`src/rtl/amber_mmu_ptw_pkg.sv`:
```
// Shared definitions for the amber_mmu page-table walker: PTE layout, fault codes,
// walker states and the PTE word-address helper.
package amber_mmu_ptw_pkg;

   localparam int unsigned LEVELS    = 4;
   localparam int unsigned IDX_W     = 9;
   localparam int unsigned VPN_W     = LEVELS * IDX_W;
   localparam int unsigned PPN_W     = 30;
   localparam int unsigned ADDR_W    = 48;
   localparam int unsigned WORD_W    = 24;
   localparam int unsigned PTE_V_BIT = 18;
   localparam int unsigned PTE_G_BIT = 19;

   typedef enum logic [2:0] {
      FLT_NOTPRESENT = 3'd0,
      FLT_PERM       = 3'd1,
      FLT_MALFORMED  = 3'd2,
      FLT_BUS        = 3'd3
   } fault_e;

   typedef enum logic [2:0] {
      ST_IDLE,
      ST_REQ_LO,
      ST_WAIT_LO,
      ST_REQ_HI,
      ST_WAIT_HI,
      ST_CHECK,
      ST_DONE,
      ST_DRAIN
   } state_e;

   // Index for a level, most-significant 9-bit group first.
   function automatic logic [IDX_W-1:0] vpn_index(input logic [VPN_W-1:0] vpn,
                                                  input logic [1:0]       level);
      logic [VPN_W-1:0] sh;
      sh = vpn >> (IDX_W * (LEVELS - 1 - int'(level)));
      return sh[IDX_W-1:0];
   endfunction

   // Word address of the low PTE word; each PTE occupies two consecutive words.
   function automatic logic [ADDR_W-1:0] pte_addr(input logic [PPN_W-1:0] tbl_ppn,
                                                  input logic [VPN_W-1:0] vpn,
                                                  input logic [1:0]       level);
      return {6'd0, tbl_ppn, 12'h000} + {38'd0, vpn_index(vpn, level), 1'b0};
   endfunction

endpackage

```
`src/rtl/amber_mmu_ptw.sv`:
```
// Hardware page-table walker: takes one TLB miss, walks the 4-level radix table
// through a single-outstanding read port, and returns a TLB refill or a fault.
module amber_mmu_ptw
   import amber_mmu_ptw_pkg::*;
(
   input  logic        iw_clk,
   input  logic        iw_rst,
   input  logic [29:0] iw_root_ppn,
   input  logic        iw_abort,
   input  logic        iw_walk_req_valid,
   output logic        ow_walk_req_ready,
   input  logic [35:0] iw_walk_vpn,
   input  logic        iw_walk_is_dtlb,
   input  logic [15:0] iw_walk_asid,
   output logic        ow_walk_done,
   output logic        ow_walk_fault,
   output logic [2:0]  ow_walk_fault_code,
   output logic        ow_fill_valid,
   output logic        ow_fill_is_dtlb,
   output logic [35:0] ow_fill_vpn,
   output logic [29:0] ow_fill_ppn,
   output logic [5:0]  ow_fill_perm,
   output logic [7:0]  ow_fill_asid,
   output logic        ow_fill_global,
   output logic        ow_mem_req_valid,
   input  logic        iw_mem_req_ready,
   output logic [47:0] ow_mem_req_addr,
   input  logic        iw_mem_resp_valid,
   input  logic [23:0] iw_mem_resp_data,
   input  logic        iw_mem_resp_err
);

   state_e            state;
   logic [35:0]       vpn_q;
   logic              is_dtlb_q;
   logic [7:0]        asid_q;
   logic [1:0]        level_q;
   logic [29:0]       tbl_q;
   logic [23:0]       lo_q;
   logic [23:0]       hi_q;

   logic              pte_v;
   logic              pte_g;
   logic              pte_leaf;
   logic [5:0]        pte_perm;
   logic [29:0]       pte_ppn;
   logic              last_level;
   logic              unused_bits;

   always_comb begin
      pte_v      = hi_q[PTE_V_BIT];
      pte_g      = hi_q[PTE_G_BIT];
      pte_perm   = lo_q[5:0];
      pte_leaf   = |lo_q[2:0];
      pte_ppn    = {hi_q[17:0], lo_q[23:12]};
      last_level = (level_q == 2'(LEVELS - 1));
   end

   assign unused_bits = &{1'b0, iw_walk_asid[15:8], lo_q[11:6], hi_q[23:20]};

   always_ff @(posedge iw_clk) begin
      if (iw_rst) begin
         state              <= ST_IDLE;
         vpn_q              <= '0;
         is_dtlb_q          <= 1'b0;
         asid_q             <= '0;
         level_q            <= '0;
         tbl_q              <= '0;
         lo_q               <= '0;
         hi_q               <= '0;
         ow_walk_req_ready  <= 1'b1;
         ow_walk_done       <= 1'b0;
         ow_walk_fault      <= 1'b0;
         ow_walk_fault_code <= '0;
         ow_fill_valid      <= 1'b0;
         ow_fill_is_dtlb    <= 1'b0;
         ow_fill_vpn        <= '0;
         ow_fill_ppn        <= '0;
         ow_fill_perm       <= '0;
         ow_fill_asid       <= '0;
         ow_fill_global     <= 1'b0;
         ow_mem_req_valid   <= 1'b0;
         ow_mem_req_addr    <= '0;
      end else begin
         ow_walk_done  <= 1'b0;
         ow_fill_valid <= 1'b0;
         case (state)
            ST_IDLE: begin
               if (iw_walk_req_valid && !iw_abort) begin
                  vpn_q             <= iw_walk_vpn;
                  is_dtlb_q         <= iw_walk_is_dtlb;
                  asid_q            <= iw_walk_asid[7:0];
                  level_q           <= '0;
                  tbl_q             <= iw_root_ppn;
                  ow_mem_req_addr   <= pte_addr(iw_root_ppn, iw_walk_vpn, 2'd0);
                  ow_mem_req_valid  <= 1'b1;
                  ow_walk_req_ready <= 1'b0;
                  state             <= ST_REQ_LO;
               end
            end

            ST_REQ_LO, ST_REQ_HI: begin
               // Once the handshake happens a response is owed, so abort must drain it.
               if (iw_mem_req_ready) begin
                  ow_mem_req_valid <= 1'b0;
                  if (iw_abort)
                     state <= ST_DRAIN;
                  else if (state == ST_REQ_LO)
                     state <= ST_WAIT_LO;
                  else
                     state <= ST_WAIT_HI;
               end else if (iw_abort) begin
                  ow_mem_req_valid  <= 1'b0;
                  ow_walk_req_ready <= 1'b1;
                  state             <= ST_IDLE;
               end
            end

            ST_WAIT_LO, ST_WAIT_HI: begin
               if (iw_mem_resp_valid) begin
                  if (iw_abort) begin
                     ow_walk_req_ready <= 1'b1;
                     state             <= ST_IDLE;
                  end else if (iw_mem_resp_err) begin
                     ow_walk_done       <= 1'b1;
                     ow_walk_fault      <= 1'b1;
                     ow_walk_fault_code <= FLT_BUS;
                     state              <= ST_DONE;
                  end else if (state == ST_WAIT_LO) begin
                     lo_q             <= iw_mem_resp_data;
                     ow_mem_req_addr  <= ow_mem_req_addr + 48'd1;
                     ow_mem_req_valid <= 1'b1;
                     state            <= ST_REQ_HI;
                  end else begin
                     hi_q  <= iw_mem_resp_data;
                     state <= ST_CHECK;
                  end
               end else if (iw_abort) begin
                  state <= ST_DRAIN;
               end
            end

            ST_CHECK: begin
               if (iw_abort) begin
                  ow_walk_req_ready <= 1'b1;
                  state             <= ST_IDLE;
               end else if (!pte_v) begin
                  ow_walk_done       <= 1'b1;
                  ow_walk_fault      <= 1'b1;
                  ow_walk_fault_code <= FLT_NOTPRESENT;
                  state              <= ST_DONE;
               end else if (pte_leaf != last_level) begin
                  ow_walk_done       <= 1'b1;
                  ow_walk_fault      <= 1'b1;
                  ow_walk_fault_code <= FLT_MALFORMED;
                  state              <= ST_DONE;
               end else if (!pte_leaf) begin
                  tbl_q            <= pte_ppn;
                  level_q          <= level_q + 2'd1;
                  ow_mem_req_addr  <= pte_addr(pte_ppn, vpn_q, level_q + 2'd1);
                  ow_mem_req_valid <= 1'b1;
                  state            <= ST_REQ_LO;
               end else begin
                  ow_walk_done       <= 1'b1;
                  ow_walk_fault      <= 1'b0;
                  ow_walk_fault_code <= '0;
                  ow_fill_valid      <= 1'b1;
                  ow_fill_is_dtlb    <= is_dtlb_q;
                  ow_fill_vpn        <= vpn_q;
                  ow_fill_ppn        <= pte_ppn;
                  ow_fill_perm       <= pte_perm;
                  ow_fill_asid       <= asid_q;
                  ow_fill_global     <= pte_g;
                  state              <= ST_DONE;
               end
            end

            ST_DONE: begin
               ow_walk_req_ready <= 1'b1;
               state             <= ST_IDLE;
            end

            ST_DRAIN: begin
               if (iw_mem_resp_valid) begin
                  ow_walk_req_ready <= 1'b1;
                  state             <= ST_IDLE;
               end
            end

            default: begin
               ow_mem_req_valid  <= 1'b0;
               ow_walk_req_ready <= 1'b1;
               state             <= ST_IDLE;
            end
         endcase
      end
   end

endmodule

```
`config.mk`:
```
export PLATFORM = ihp-sg13g2
export DESIGN_NAME = amber_mmu_ptw
export DESIGN_NICKNAME = d
export VERILOG_FILES = /design/src/rtl/amber_mmu_ptw_pkg.sv /design/src/rtl/amber_mmu_ptw.sv
export SDC_FILE = /design/constraint.sdc
export NUM_CORES = 1
export LEC_CHECK = 0
export BUFFER_PORTS_ARGS = -buffer_cell sg13g2_buf_2
export CAP_MARGIN = 20
export CORE_ASPECT_RATIO = 1.5
export CORE_UTILIZATION = 55
export CTS_BUF_LIST = sg13g2_buf_4 sg13g2_buf_8
export DETAILED_ROUTE_END_ITERATION = 7
export MAX_ROUTING_LAYER = Metal4
export PLACE_DENSITY = 0.81
export REMOVE_ABC_BUFFERS = 1
export SLEW_MARGIN = 10
export SYNTH_ARGS = -nofsm -noshare
export SYNTH_HDL_FRONTEND = slang
export SYNTH_SLANG_ARGS = --single-unit
```
`constraint.sdc`:
```
create_clock -name iw_clk -period 2.9 [get_ports iw_clk]
set_input_delay 0.58 -clock iw_clk [delete_from_list [all_inputs] [get_ports iw_clk]]
set_output_delay 0.58 -clock iw_clk [all_outputs]
set_load 0.01 [all_outputs]
```
# After elaboration in Yosys (flattened, before gate mapping)
# Index checks and enable logic that the tools add are counted.
[op_classes]
n_mul = 1
addsub = 5
bitwise_logic = 6
reduce_logical = 21
n_div = 0
muxes = 74
n_eq_ne = 24
magnitude_cmp = 0
shifts = 1
[op_table]
columns = ["cell", "n"]
rows = [
  ["two-way mux 48 bit", 9],
  ["case mux 48 bit (3 select lines)", 1],
  ["adder 42 x 10 -> 43 bit", 2],
  ["two-way mux 3 bit", 22],
  ["adder 48 x 1 -> 48 bit, second input constant", 1],
  ["right shift 36 x 32 -> 9 bit", 1],
  ["two-way mux 1 bit", 30],
  ["inequality test 2 bit, second input constant", 12],
  ["case mux 3 bit (6 select lines)", 1],
  ["AND reduction 5 bit", 3],
  ["equality test 3 bit, second input constant", 4],
  ["AND reduction 6 bit", 2],
  ["AND reduction 11 bit", 1],
  ["two-way mux 2 bit", 5],
  ["AND reduction 10 bit", 1],
  ["multiplier 5 x 3 -> 8 bit, first input constant", 1],
  ["AND reduction 4 bit", 2],
  ["equality test 3 x 2 -> 1 bit, second input constant", 2],
  ["inequality test 3 bit, second input constant", 2],
  ["NOT 1 bit", 6],
  ["case mux 1 bit (6 select lines)", 1],
  ["case mux 3 bit (2 select lines)", 1],
  ["OR reduction 5 bit", 1],
  ["inequality test 4 bit, second input constant", 1],
  ["other kinds (17)", 20],
]
[word_totals]
latchBits = 0
ram_bits = 0
in_bits = 114
word_cells = 152
register_bits = 232
out_inout_bits = 138
rom_bits = 0
memories = 0

# Logic depth before layout (Yosys ltp)
# Gate-level depths: netlist (run 1).
[depth]
word_depth = 10
ltp_mapped = 11
mapped_depth_nobuf = 6

# Least setup slack after synthesis (run 1)
# Ideal clock, no wire load.
[synth_timing]
path_type = "in2reg"
startpoint = "in iw_abort"
endpoint = "reg ow_mem_req_addr[14]"
setup_slack_ns = 1.154
cell_stages = 10
n_path_buf = 4
setup_time_ns = 0.138
t_required_ns = 2.762
t_arrival_ns = 1.608
cell_sequence = "buf_2 nand2b_1 o21ai_1 a21o_1 buf_2 and2_1 buf_1 buf_2 nand2b_1 a221oi_1"
[synth_between]
elab_chain_len = 4
word_cells_on_any_way = 6
classes_between = "3 x eq/ne; 3 x reduce/logical"
[synth_lines]
columns = ["element", "line", "source"]
rows = [
  ["start, declared", "amber_mmu_ptw.sv:9", "input logic iw_abort,"],
  ["logical NOT 1 bit", "amber_mmu_ptw.sv:89", "if (iw_walk_req_valid && !iw_abort) begin"],
  ["logical AND 1 bit", "amber_mmu_ptw.sv:89", ""],
  ["inequality test 2 bit (no line)", "-", ""],
  ["AND reduction 10 bit (no line) *", "-", ""],
  ["end signal, assigned", "amber_mmu_ptw.sv:95", "ow_mem_req_addr <= pte_addr(iw_root_ppn, iw_walk_vpn, 2'd0);"],
  ["end signal, assigned", "amber_mmu_ptw.sv:131", "ow_mem_req_addr <= ow_mem_req_addr + 48'd1;"],
  ["end signal, assigned", "amber_mmu_ptw.sv:160", "ow_mem_req_addr <= pte_addr(pte_ppn, vpn_q, level_q + 2'd1);"],
  ["end, declared", "amber_mmu_ptw.sv:27", "output logic [47:0] ow_mem_req_addr,"],
]
# Every way passes the cells marked *; elsewhere a longest branch is shown, timed or not.
# A chain may end at the register's enable or synchronous reset.

# Final worst setup path (run 1)
[layout_timing]
startpoint = "reg state[1]"
endpoint = "reg ow_mem_req_addr[15]"
[layout_between]
elab_chain_len = 4
word_cells_on_any_way = 17
classes_between = "12 x eq/ne; 1 x mux; 4 x reduce/logical"
[layout_lines]
columns = ["element", "line", "source"]
rows = [
  ["start, declared", "amber_mmu_ptw.sv:33", "state_e state;"],
  ["start signal, assigned", "amber_mmu_ptw.sv:63", "state <= ST_IDLE;"],
  ["start signal, assigned", "amber_mmu_ptw.sv:98", "state <= ST_REQ_LO;"],
  ["start signal, assigned", "amber_mmu_ptw.sv:107", "state <= ST_DRAIN;"],
  ["equality test 3 x 2 -> 1 bit or equality test 3 bit (tied branches)", "amber_mmu_ptw.sv:87, amber_mmu_ptw.sv:129", ""],
  ["OR reduction 2 bit", "amber_mmu_ptw.sv:87", "case (state)"],
  ["inequality test 2 bit (no line) or nonzero test 3 bit (tied branches)", "-", ""],
  ["AND reduction 10 bit (no line)", "-", ""],
]
# Parallel ways exist; a longest one is shown, timed or not.

==> results of run 1 <==
## state kept, by name (all words and copies together), names as in the netlist, 3 cells and up
signal and cells:
lo_q 18, hi_q 20, state 3, ow_fill_asid 8, vpn_q 36, ow_fill_perm 6, ow_fill_vpn 36, ow_fill_ppn 30
asid_q 8, ow_mem_req_addr 48
## per-layer routing
layer,wire length [um],up-vias,global-route usage
Metal2,26800,4986,0.332
Metal3,20800,430,0.178
Metal1,-,5549,-
Metal4,3440,0,0.00844
Metal5,0,-,-
## final cells by class
class,count,share of cell area
Clock buffer,41,0.0376
Sequential cell,225,0.428
Multi-Input combinational cell,954,0.336
Tie cell,226,0.0637
Inverter,42,0.00888
Timing Repair Buffer,376,0.124
Clock inverter,2,0.000917
## stage by stage
step / hold WS [ns] / utilization / instances / instance area [um^2] / setup TNS [ns]
floorplan: 0.266 / - / 1447 / 21500 / -147.39
global placement: 0.277 / 0.666 / 1823 / 24700 / 0
detailed placement: 0.288 / 0.666 / 1823 / 24700 / 0
CTS: 0.299 / 0.693 / 1866 / 25700 / 0
global route: 0.314 / 0.693 / 1866 / 25700 / 0
finish: 0.296 / 0.693 / 1866 / 25700 / 0
## cell families after synthesis
| kind of cell | after synthesis |
|---|---|
| buf+inv | 155 |
| flops | 225 |
| compound gates | 360 |
| xor+xnor | 9 |
| mux | 11 |
| simple gates | 574 |
| other cells | 2 |
## critical path, cell delays in order (launching register included)
cell and delay [ns]:
dfrbpq_1 0.21, buf_1 0.15, buf_1 0.20, nand2_1 0.10, o21ai_1 0.07, a21o_1 0.25
buf_1 0.14, nand2_1 0.21, buf_2 0.21, buf_1 0.18, o21ai_1 0.15, a21oi_1 0.08
## path summary, 6_finish.rpt
path / start / endpoint / slack (ns) / cells past startpoint
max: state[1] / ow_mem_req_addr[15] / 0.83 / 11
max reg2reg: state[1] / ow_mem_req_addr[15] / 0.83 / 11
min: ow_fill_ppn[25] / ow_fill_ppn[25] / 0.30 / 2
min reg2reg: ow_fill_ppn[25] / ow_fill_ppn[25] / 0.30 / 2
## power by group
| part | total [mW] | internal (mW) | switching (mW) |
|---|---|---|---|
| combinational | 1.67 | 0.581 | 1.09 |
| sequential | 4.71 | 4.54 | 0.172 |
| clock | 1.87 | 1.05 | 0.814 |
## layout by cell type, fill, tap and decap left out, types with 2 or more instances in the layout
cell type	instances
nand2_1	368
buf_2	248
dfrbpq_1	225
tiehi	225
a21oi_1	221
buf_1	127
o21ai_1	62
nor2_1	58
a22oi_1	47
inv_1	43
buf_8	42
and2_1	31
nand3_1	26
a221oi_1	16
nor3_1	14
a21o_1	14
nand2b_1	12
nand4_1	12
and3_1	12
mux4_1	9
nor4_1	8
xnor2_1	7
and4_1	6
nor2b_1	5
or3_1	5
nand3b_1	4
nor4_2	3
mux2_1	2
xor2_1	2
and4_2	2
or2_1	2
nand2_2	2
## cell usage after synthesis (14+ instances only)
library cell  count
a21oi_1         221
nor3_1           14
buf_1            87
nor2_1           58
o21ai_1          62
nand3_1          26
and2_1           31
dfrbpq_1        225
a22oi_1          47
buf_2            22
a221oi_1         16
nand2_1         368
inv_1            42
a21o_1           14
==> impl_results.md, run 1 <==
- Run status: finished, final reports clean
- Avg Inst Size Synth: 15.6 um^2
- Skew final: 0.00980 ns
- Hold Violations, Final: 0
- Minimum clock period: 2.07 ns
- Largest net degree at the start of global routing: 9
- Residual DRC: 0
- Drt via density: 5.88
- Vias in the first global route: 11018
- Max-fanout violation count: 0
- Compound-Gate Fraction of Synth Area: 0.167
- Maximum buffer depth of the clock tree: 3
- N_diodes: 0
- CTS root buf: buf_8
- Fmax: 0.482 GHz
- Largest family of logic cells by synthesized area: simple AND/OR/NAND/NOR gates
- NumNets Final: 1977
- Top FF cell, synth: dfrbpq_1
- CP required: 3.05 ns
- Area grow syn2layout: 23.5%
- Vias: 10965
- WL final: 51000 um
- Unrepaired setup endpoints after global routing: no
- Cts-stage hold buffer count: 0
- I/O pin count: 252
- # rows: 62
- Multi-input gate area: 8650 um^2
- Synthesized area: 20800 um^2
- CTS Sinks: 225
- Crit Path Category: reg2reg
- Synth area leader: dfrbpq_1
- Fill cells: 1886
- CTS tree: done
- Placer congestion estimate: 0.672
- Cells after synthesis: 1336
- CTS buffer count: 38
- Initial core utilization: 0.561
- Worst Setup Slack, final: 0.826 ns
- Maxcap violations: 0
- Initial DRC Count: 721
- Mean routed wirelength per cell: 27.3 um
- Top-area cell type share of the netlist area: 0.529
- Skew-Pair Late Insertion Delay: 0.28 ns
- Slew Limit Fails: 0
- Post-synth cell types: 38
- First-pass GRT wire length: 76800 um
- Worst-margin pin slew: 0.501 ns
- Register area share after synthesis: 0.529
- Die X-Extent: 194 um
- Leakage power: 821 nW
- Post_cts resized: 0
- Die Span Y: 273 um
- Crit Path Max Fanout: 8
- Tcrit/Tclk final: 0.715
- Xor-xnor portion of the synthesized cell area: 0.00627
- Overall power: 8.24 mW
- Min-Delay Path Class: reg2reg
- Max-slew headroom at the worst pin: 0.800
- Power per cell area: 320 nW/um^2
- Worst path arrival time: 2.23 ns
- Nature of the critical path endpoint: register
- Worst vdd ir: 6310 uV
- Dpl hpwl: 41200 um
- Core area: 37100 um^2
- Synth Warn #: 1
- CTS HTree Levels: 3
- Die area: 53000 um^2
- Dpl ws: 0.614 ns
- GRT Util Overall: 0.173
- Layout cell share with drive strength beyond 1: 0.161
- Routed Antenna Nets: 0
- Number of synthesized register bits: 225
- Final setup violation count: 0
- Startpoint Class: register
- Post-CTS Setup Bufs: 0
- Proportion of synthesized area in mux cells: 0.0182
- Port Buffers: 242
- Fraction of the mapped netlist area in simple logic gates: 0.224
- Register area: 11000 um^2
- First-pass detailed-route iteration total: 5
- Initial antenna violation count: 0
- Synth top area cells: dfrbpq_1, nand2_1, a21oi_1
- GR Overflow Total: 0
- Clock slew seen by the registers of the worst setup and hold paths: 0.04 ns
- Tapcells: 0
(Power assumes the default switching activity.)
==> run 2, diff against run 1 <==
- CORE_UTILIZATION: 55 -> 51
- PLACE_DENSITY: 0.81 -> 0.79
- clock period: 2.9 -> 1.7 ns (I/O delays scaled with it)
==> run 2 against run 1 <==
Effect of this change: wire length rose by 2.5%; sequential share of layout area down 0.96 points; total power up 74%; clock-buffer cell count stayed put; critical endpoint is now ow_mem_req_addr[47]; largest cell class unchanged; highest routed layer unchanged.
==> impl_results.md, run 2 (same netlist as run 1, synthesis figures left out) <==
- Overall power: 14.4 mW
- CP Buf/Inv Count: 2
- Startpoint Class: register
- Maximum buffer depth of the clock tree: 3
- Max-fanout violation count: 0
- Vias in the first global route: 11219
- Die area: 56500 um^2
- Layout cell share with drive strength beyond 1: 0.173
- I/O pin count: 252
- Initial DRC Count: 892
- Leakage power: 989 nW
- Die X-Extent: 200 um
- R2R setup slack: 0.1 ns
- Skew final: 0.0111 ns
- Core Util, Final: 0.651
- Area grow syn2layout: 26.4%
- Top reg by flops: ow_mem_req_addr
- Nature of the critical path endpoint: register
- Min-Delay Path Class: in2reg
- Most frequent cells in the layout: nand2_1, buf_2, dfrbpq_1, tiehi, a21oi_1
- CTS buffer count: 38
- N_diodes: 0
- Worst-margin pin slew: 0.405 ns
- Skew-Pair Late Insertion Delay: 0.28 ns
- Pint: 10.8 mW
- Hold Violations, Final: 0
- Max-slew headroom at the worst pin: 0.839
- Run status: finished, final reports clean
- Mean routed wirelength per cell: 27.2 um
- Slowest stage delay, CP: 0.24 ns
- First-pass GRT wire length: 78300 um
- NumNets Final: 2032
- GRT Util Overall: 0.165
- Vias: 11230
- Cell Count, Final, Fillers Out: 1921
- Routed Antenna Nets: 0
- Seq pwr share: 0.556
- Placer congestion estimate: 0.679
- First-pass detailed-route iteration total: 5
- Maxcap violations: 0
- GR Overflow Total: 0
- Worst hold margin: 0.232 ns
- Cts-stage hold buffer count: 0
- Fmax: 0.625 GHz
- Port Buffers: 242
- DP Area: 25300 um^2
- CP required: 1.84 ns
- Commonest non-fill, non-tap cell in the layout: nand2_1
- # rows: 65
- Largest net degree at the start of global routing: 9
- Initial antenna violation count: 0
- Clock share of power: 0.221
- Gate power share: 0.223
- WL final: 52300 um
- Worst vdd ir: 14000 uV
- CTS HTree Levels: 3
- Clock slew seen by the registers of the worst setup and hold paths: 0.03 ns
- Power per cell area: 546 nW/um^2
- Tapcells: 0
- CTS Sinks: 225
- Max FFs per register: 48
- CTS root buf: buf_8
- Final setup violation count: 0
- P_sw: 3.62 mW
- Unrepaired setup endpoints after global routing: no
- Die Span Y: 283 um
- Core area: 40500 um^2
- Crit Path Max Fanout: 8
- Dpl hpwl: 42400 um
- Residual DRC: 0
- CTS tree: done
- Sw Ratio: 0.252
- Worst path arrival time: 1.74 ns
- Slew Limit Fails: 0
- Finished Cell Area: 26300 um^2
- Biggest regs: ow_mem_req_addr x48, ow_fill_vpn x36, vpn_q x36
- Placed Cells: 1877
- Tcrit/Tclk final: 0.941
- Initial core utilization: 0.515
- Drt via density: 5.85
- Minimum clock period: 1.60 ns
- Crit-path cells: and4_2 -> nand4_1 -> nor4_2 -> nand4_1 -> buf_2 -> buf_1 -> o21ai_1 -> a21oi_1
- Crit Path Category: reg2reg
- Cell repeated most along the worst path: nand4_1
- Top delay family on crit path: simple AND/OR/NAND/NOR gates
- Slowest-stage cell, CP: dfrbpq_1
[run 2: changes by cell type in the layout (fill, tap and decap cells not counted), sizes merged]
| cell | change |
|---|---|
| buf | +55 |
[run 2: area by class of cell]
cell class              count  area, um^2
multi-input cells         954        8650
clock buffers              41         967
flip-flops and latches    225       11000
clock inverters             2        23.6
repair buffers            431        3780
fillers                  2181       14100
inverters                  42         229
tie cells                 226        1640
[run 2: worst paths after layout]
| kind | from | end | depth (start not counted) |
|---|---|---|---|
| max | ow_mem_req_addr[20] | ow_mem_req_addr[47] | 8 |
| min | iw_mem_resp_data[10] | hi_q[10] | 3 |
| max reg2reg | ow_mem_req_addr[20] | ow_mem_req_addr[47] | 8 |
| min reg2reg | ow_fill_ppn[24] | ow_fill_ppn[24] | 2 |
[run 2: layer usage]
metal | global-route usage | routed length [um] | share of wire | vias up
Metal1 | - | - | - | 5668
Metal4 | 0.00707 | 3700 | 0.071 | 0
Metal5 | - | 0 | 0 | -
Metal2 | 0.311 | 27100 | 0.52 | 5062
Metal3 | 0.174 | 21500 | 0.41 | 500
[run 2: metrics by stage]
stage                     setup TNS (ns)  worst slack [ns]
final                                  0            0.0998
after global routing                   0          0.000803
after global placement                 0            0.0437
after detailed placement               0            0.0421
after floorplan                  -274.84             -3.00
after CTS                              0            0.0548
[run 2: power by group through the flow]
| stage | combinational (mW) | clock [mW] | sequential [mW] |
|---|---|---|---|
| after floorplan | 1.51 | 0 | 8.10 |
| after global placement | 3.09 | 0 | 8.04 |
| after detailed placement | 3.13 | 0 | 8.06 |
| after CTS | 3.16 | 3.21 | 7.99 |
| after global routing | 3.49 | 3.41 | 8.02 |
| final | 3.20 | 3.18 | 7.99 |
[run 2: worst min-delay path, stage by stage]
cell	delay (ns)
buf_2	0.06
nand2_1	0.03
a21oi_1	0.05
[run 2: repair_timing]
| item | CTS | global route |
|---|---|---|
| setup endpoints to repair | 0 | 16 |
| gates resized for setup | 0 | 2 |
| setup buffers | 0 | 1 |
==> run 3, diff against run 2 <==
- MAX_ROUTING_LAYER: Metal4 -> unset
==> run 3 against run 2 <==
Effect of this change: via count up 0.41%; sequential power about the same; global-route usage down 4.5 points; wire length about the same; combinational power about the same; total power about the same; critical path type unchanged; clock skew up 0.0017 ns; sequential share of layout area unchanged; flip-flop and latch count unchanged.
==> impl_results.md, run 3 (same netlist as run 1, synthesis figures left out) <==
- Placer congestion estimate: 0.544
- WL final: 52300 um
- Metal4 wire len: 3510 um
- Drt via density: 5.87
- Slowest stage delay, CP: 0.22 ns
- Vias in the first global route: 11163
- Slowest-stage cell, CP: buf_1
- First-pass GRT wire length: 78100 um
- Final TNS setup: 0 ns
- Crit Path Category: reg2reg
- Hold path depth: 3
- NumNets Final: 2032
- RR Endpoint: ow_mem_req_addr[7]
- Area grow syn2layout: 26.4%
- Residual DRC: 0
- GRT Util Overall: 0.120
- Top delay family on crit path: buffers and inverters
- Cts-stage hold buffer count: 0
- Tcrit/Tclk final: 0.956
- Reg2reg path depth: 10
- Worst-margin pin slew: 0.406 ns
- N_diodes: 0
- Initial core utilization: 0.515
- Die Span Y: 283 um
- Slew Limit Fails: 0
- Max-fanout violation count: 0
- Biggest regs: ow_mem_req_addr x48, ow_fill_vpn x36, vpn_q x36
- Startpoint Class: register
- Vias: 11276
- Worst r2r src: state[2]
- CTS buffer count: 38
- Unrepaired setup endpoints after global routing: no
- Maxcap violations: 0
- CTS Sinks: 225
- Hold Startpoint: iw_mem_resp_data[9]
- Routed Antenna Nets: 0
- WHS Endpoint: hi_q[9]
- CTS HTree Levels: 3
- R2R setup slack: 0.07 ns
- Initial antenna violation count: 0
- Crit Path Max Fanout: 8
- First-pass detailed-route iteration total: 5
- Min-Delay Path Class: in2reg
- Maximum buffer depth of the clock tree: 3
- Hold Violations, Final: 0
- GR Overflow Total: 0
- Die X-Extent: 200 um
- CTS tree: done
- CP required: 1.85 ns
- Worst path arrival time: 1.78 ns
- Crit-path cells: buf_1 -> inv_1 -> o21ai_1 -> a22oi_1 -> buf_2 -> nand2_1 -> buf_2 -> buf_1 -> o21ai_1 -> a21oi_1
- Skew final: 0.0128 ns
- Port Buffers: 242
- Wl on Metal2: 27200 um
- Die area: 56500 um^2
- Most frequent cells in the layout: nand2_1, buf_2, dfrbpq_1, tiehi, a21oi_1
- Top reg by flops: ow_mem_req_addr
- Minimum clock period: 1.63 ns
- Power per cell area: 546 nW/um^2
- CTS root buf: buf_8
- Max FFs per register: 48
- Commonest non-fill, non-tap cell in the layout: nand2_1
- Leakage power: 989 nW
- Layout cell share with drive strength beyond 1: 0.173
- Mean routed wirelength per cell: 27.2 um
- Fmax: 0.615 GHz
- I/O pin count: 252
- CP Buf/Inv Count: 5
- Worst vdd ir: 13900 uV
- Largest net degree at the start of global routing: 9
- Dpl hpwl: 42400 um
- Initial DRC Count: 819
- Metal3 WL: 21500 um
- Max-slew headroom at the worst pin: 0.838
- Run status: finished, final reports clean
- Skew-Pair Late Insertion Delay: 0.28 ns
- Clock slew seen by the registers of the worst setup and hold paths: 0.03 ns
- Core area: 40500 um^2
- Overall power: 14.4 mW
- # rows: 65
- Nature of the critical path endpoint: register
- Final setup violation count: 0
- Top routing layer in use: Metal5
- Tapcells: 0
==> run 3: cell counts in the layout (fill, tap and decap cells not counted) <==
No cell type changed its count.
==> run 3: through the flow <==
stage / cell area (um^2) / setup slack [ns] / util / std cells / hold slack, ns
after floorplan: 21500 / -3.00 / - / 1447 / 0.266
after global placement: 25300 / 0.0437 / 0.625 / 1875 / 0.277
after detailed placement: 25300 / 0.0421 / 0.626 / 1877 / 0.285
after CTS: 26300 / 0.0548 / 0.650 / 1920 / 0.197
after global routing: 26300 / 0.000390 / 0.651 / 1921 / 0.183
final: 26300 / 0.0743 / 0.651 / 1921 / 0.228
==> run 3: final cells by class <==
cell class,count,area (um^2)
Fill cell,2181,14100
Sequential cell,225,11000
Multi-Input combinational cell,954,8650
Timing Repair Buffer,431,3780
Tie cell,226,1640
Clock buffer,41,967
Inverter,42,229
Clock inverter,2,23.6
==> run 3: report_power, final <==
group          switching (mW)  internal [mW]  total (mW)
sequential              0.245           7.74        7.99
combinational            1.99           1.22        3.21
clock                    1.39           1.79        3.18
==> run 3: routing by layer <==
layer,GRT usage,vias up
Metal5,0,-
Metal4,0.00707,4
Metal3,0.174,461
Metal2,0.310,5139
Metal1,-,5672
==> run 3: what timing repair did <==
| action | 4_1_cts | 5_1_grt |
|---|---|---|
| setup endpoints to repair | 0 | 16 |
| gates resized for setup | 0 | 2 |
| hold endpoints to repair | 0 | 0 |
| setup buffers | 0 | 1 |
==> run 3: tightest hold or removal path: cells and delay by family <==
family	cells	cell delay, ns
simple gates	1	0.03
buf+inv	1	0.06
compound gates	1	0.05
==> run 3: worst max-delay path by stage <==
stage | endpoint | cells past startpoint | slack (ns) | startpoint
after detailed placement | ow_mem_req_addr[7] | 9 | 0.04 | iw_abort
after CTS | ow_mem_req_addr[47] | 9 | 0.05 | ow_mem_req_addr[9]
after global placement | ow_mem_req_addr[35] | 9 | 0.04 | iw_abort
final | ow_mem_req_addr[7] | 10 | 0.07 | state[2]
after global routing | ow_mem_req_addr[18] | 8 | 0.0004 | state[2]
after floorplan | ow_fill_asid[0] | 4 | -3.00 | state[0]
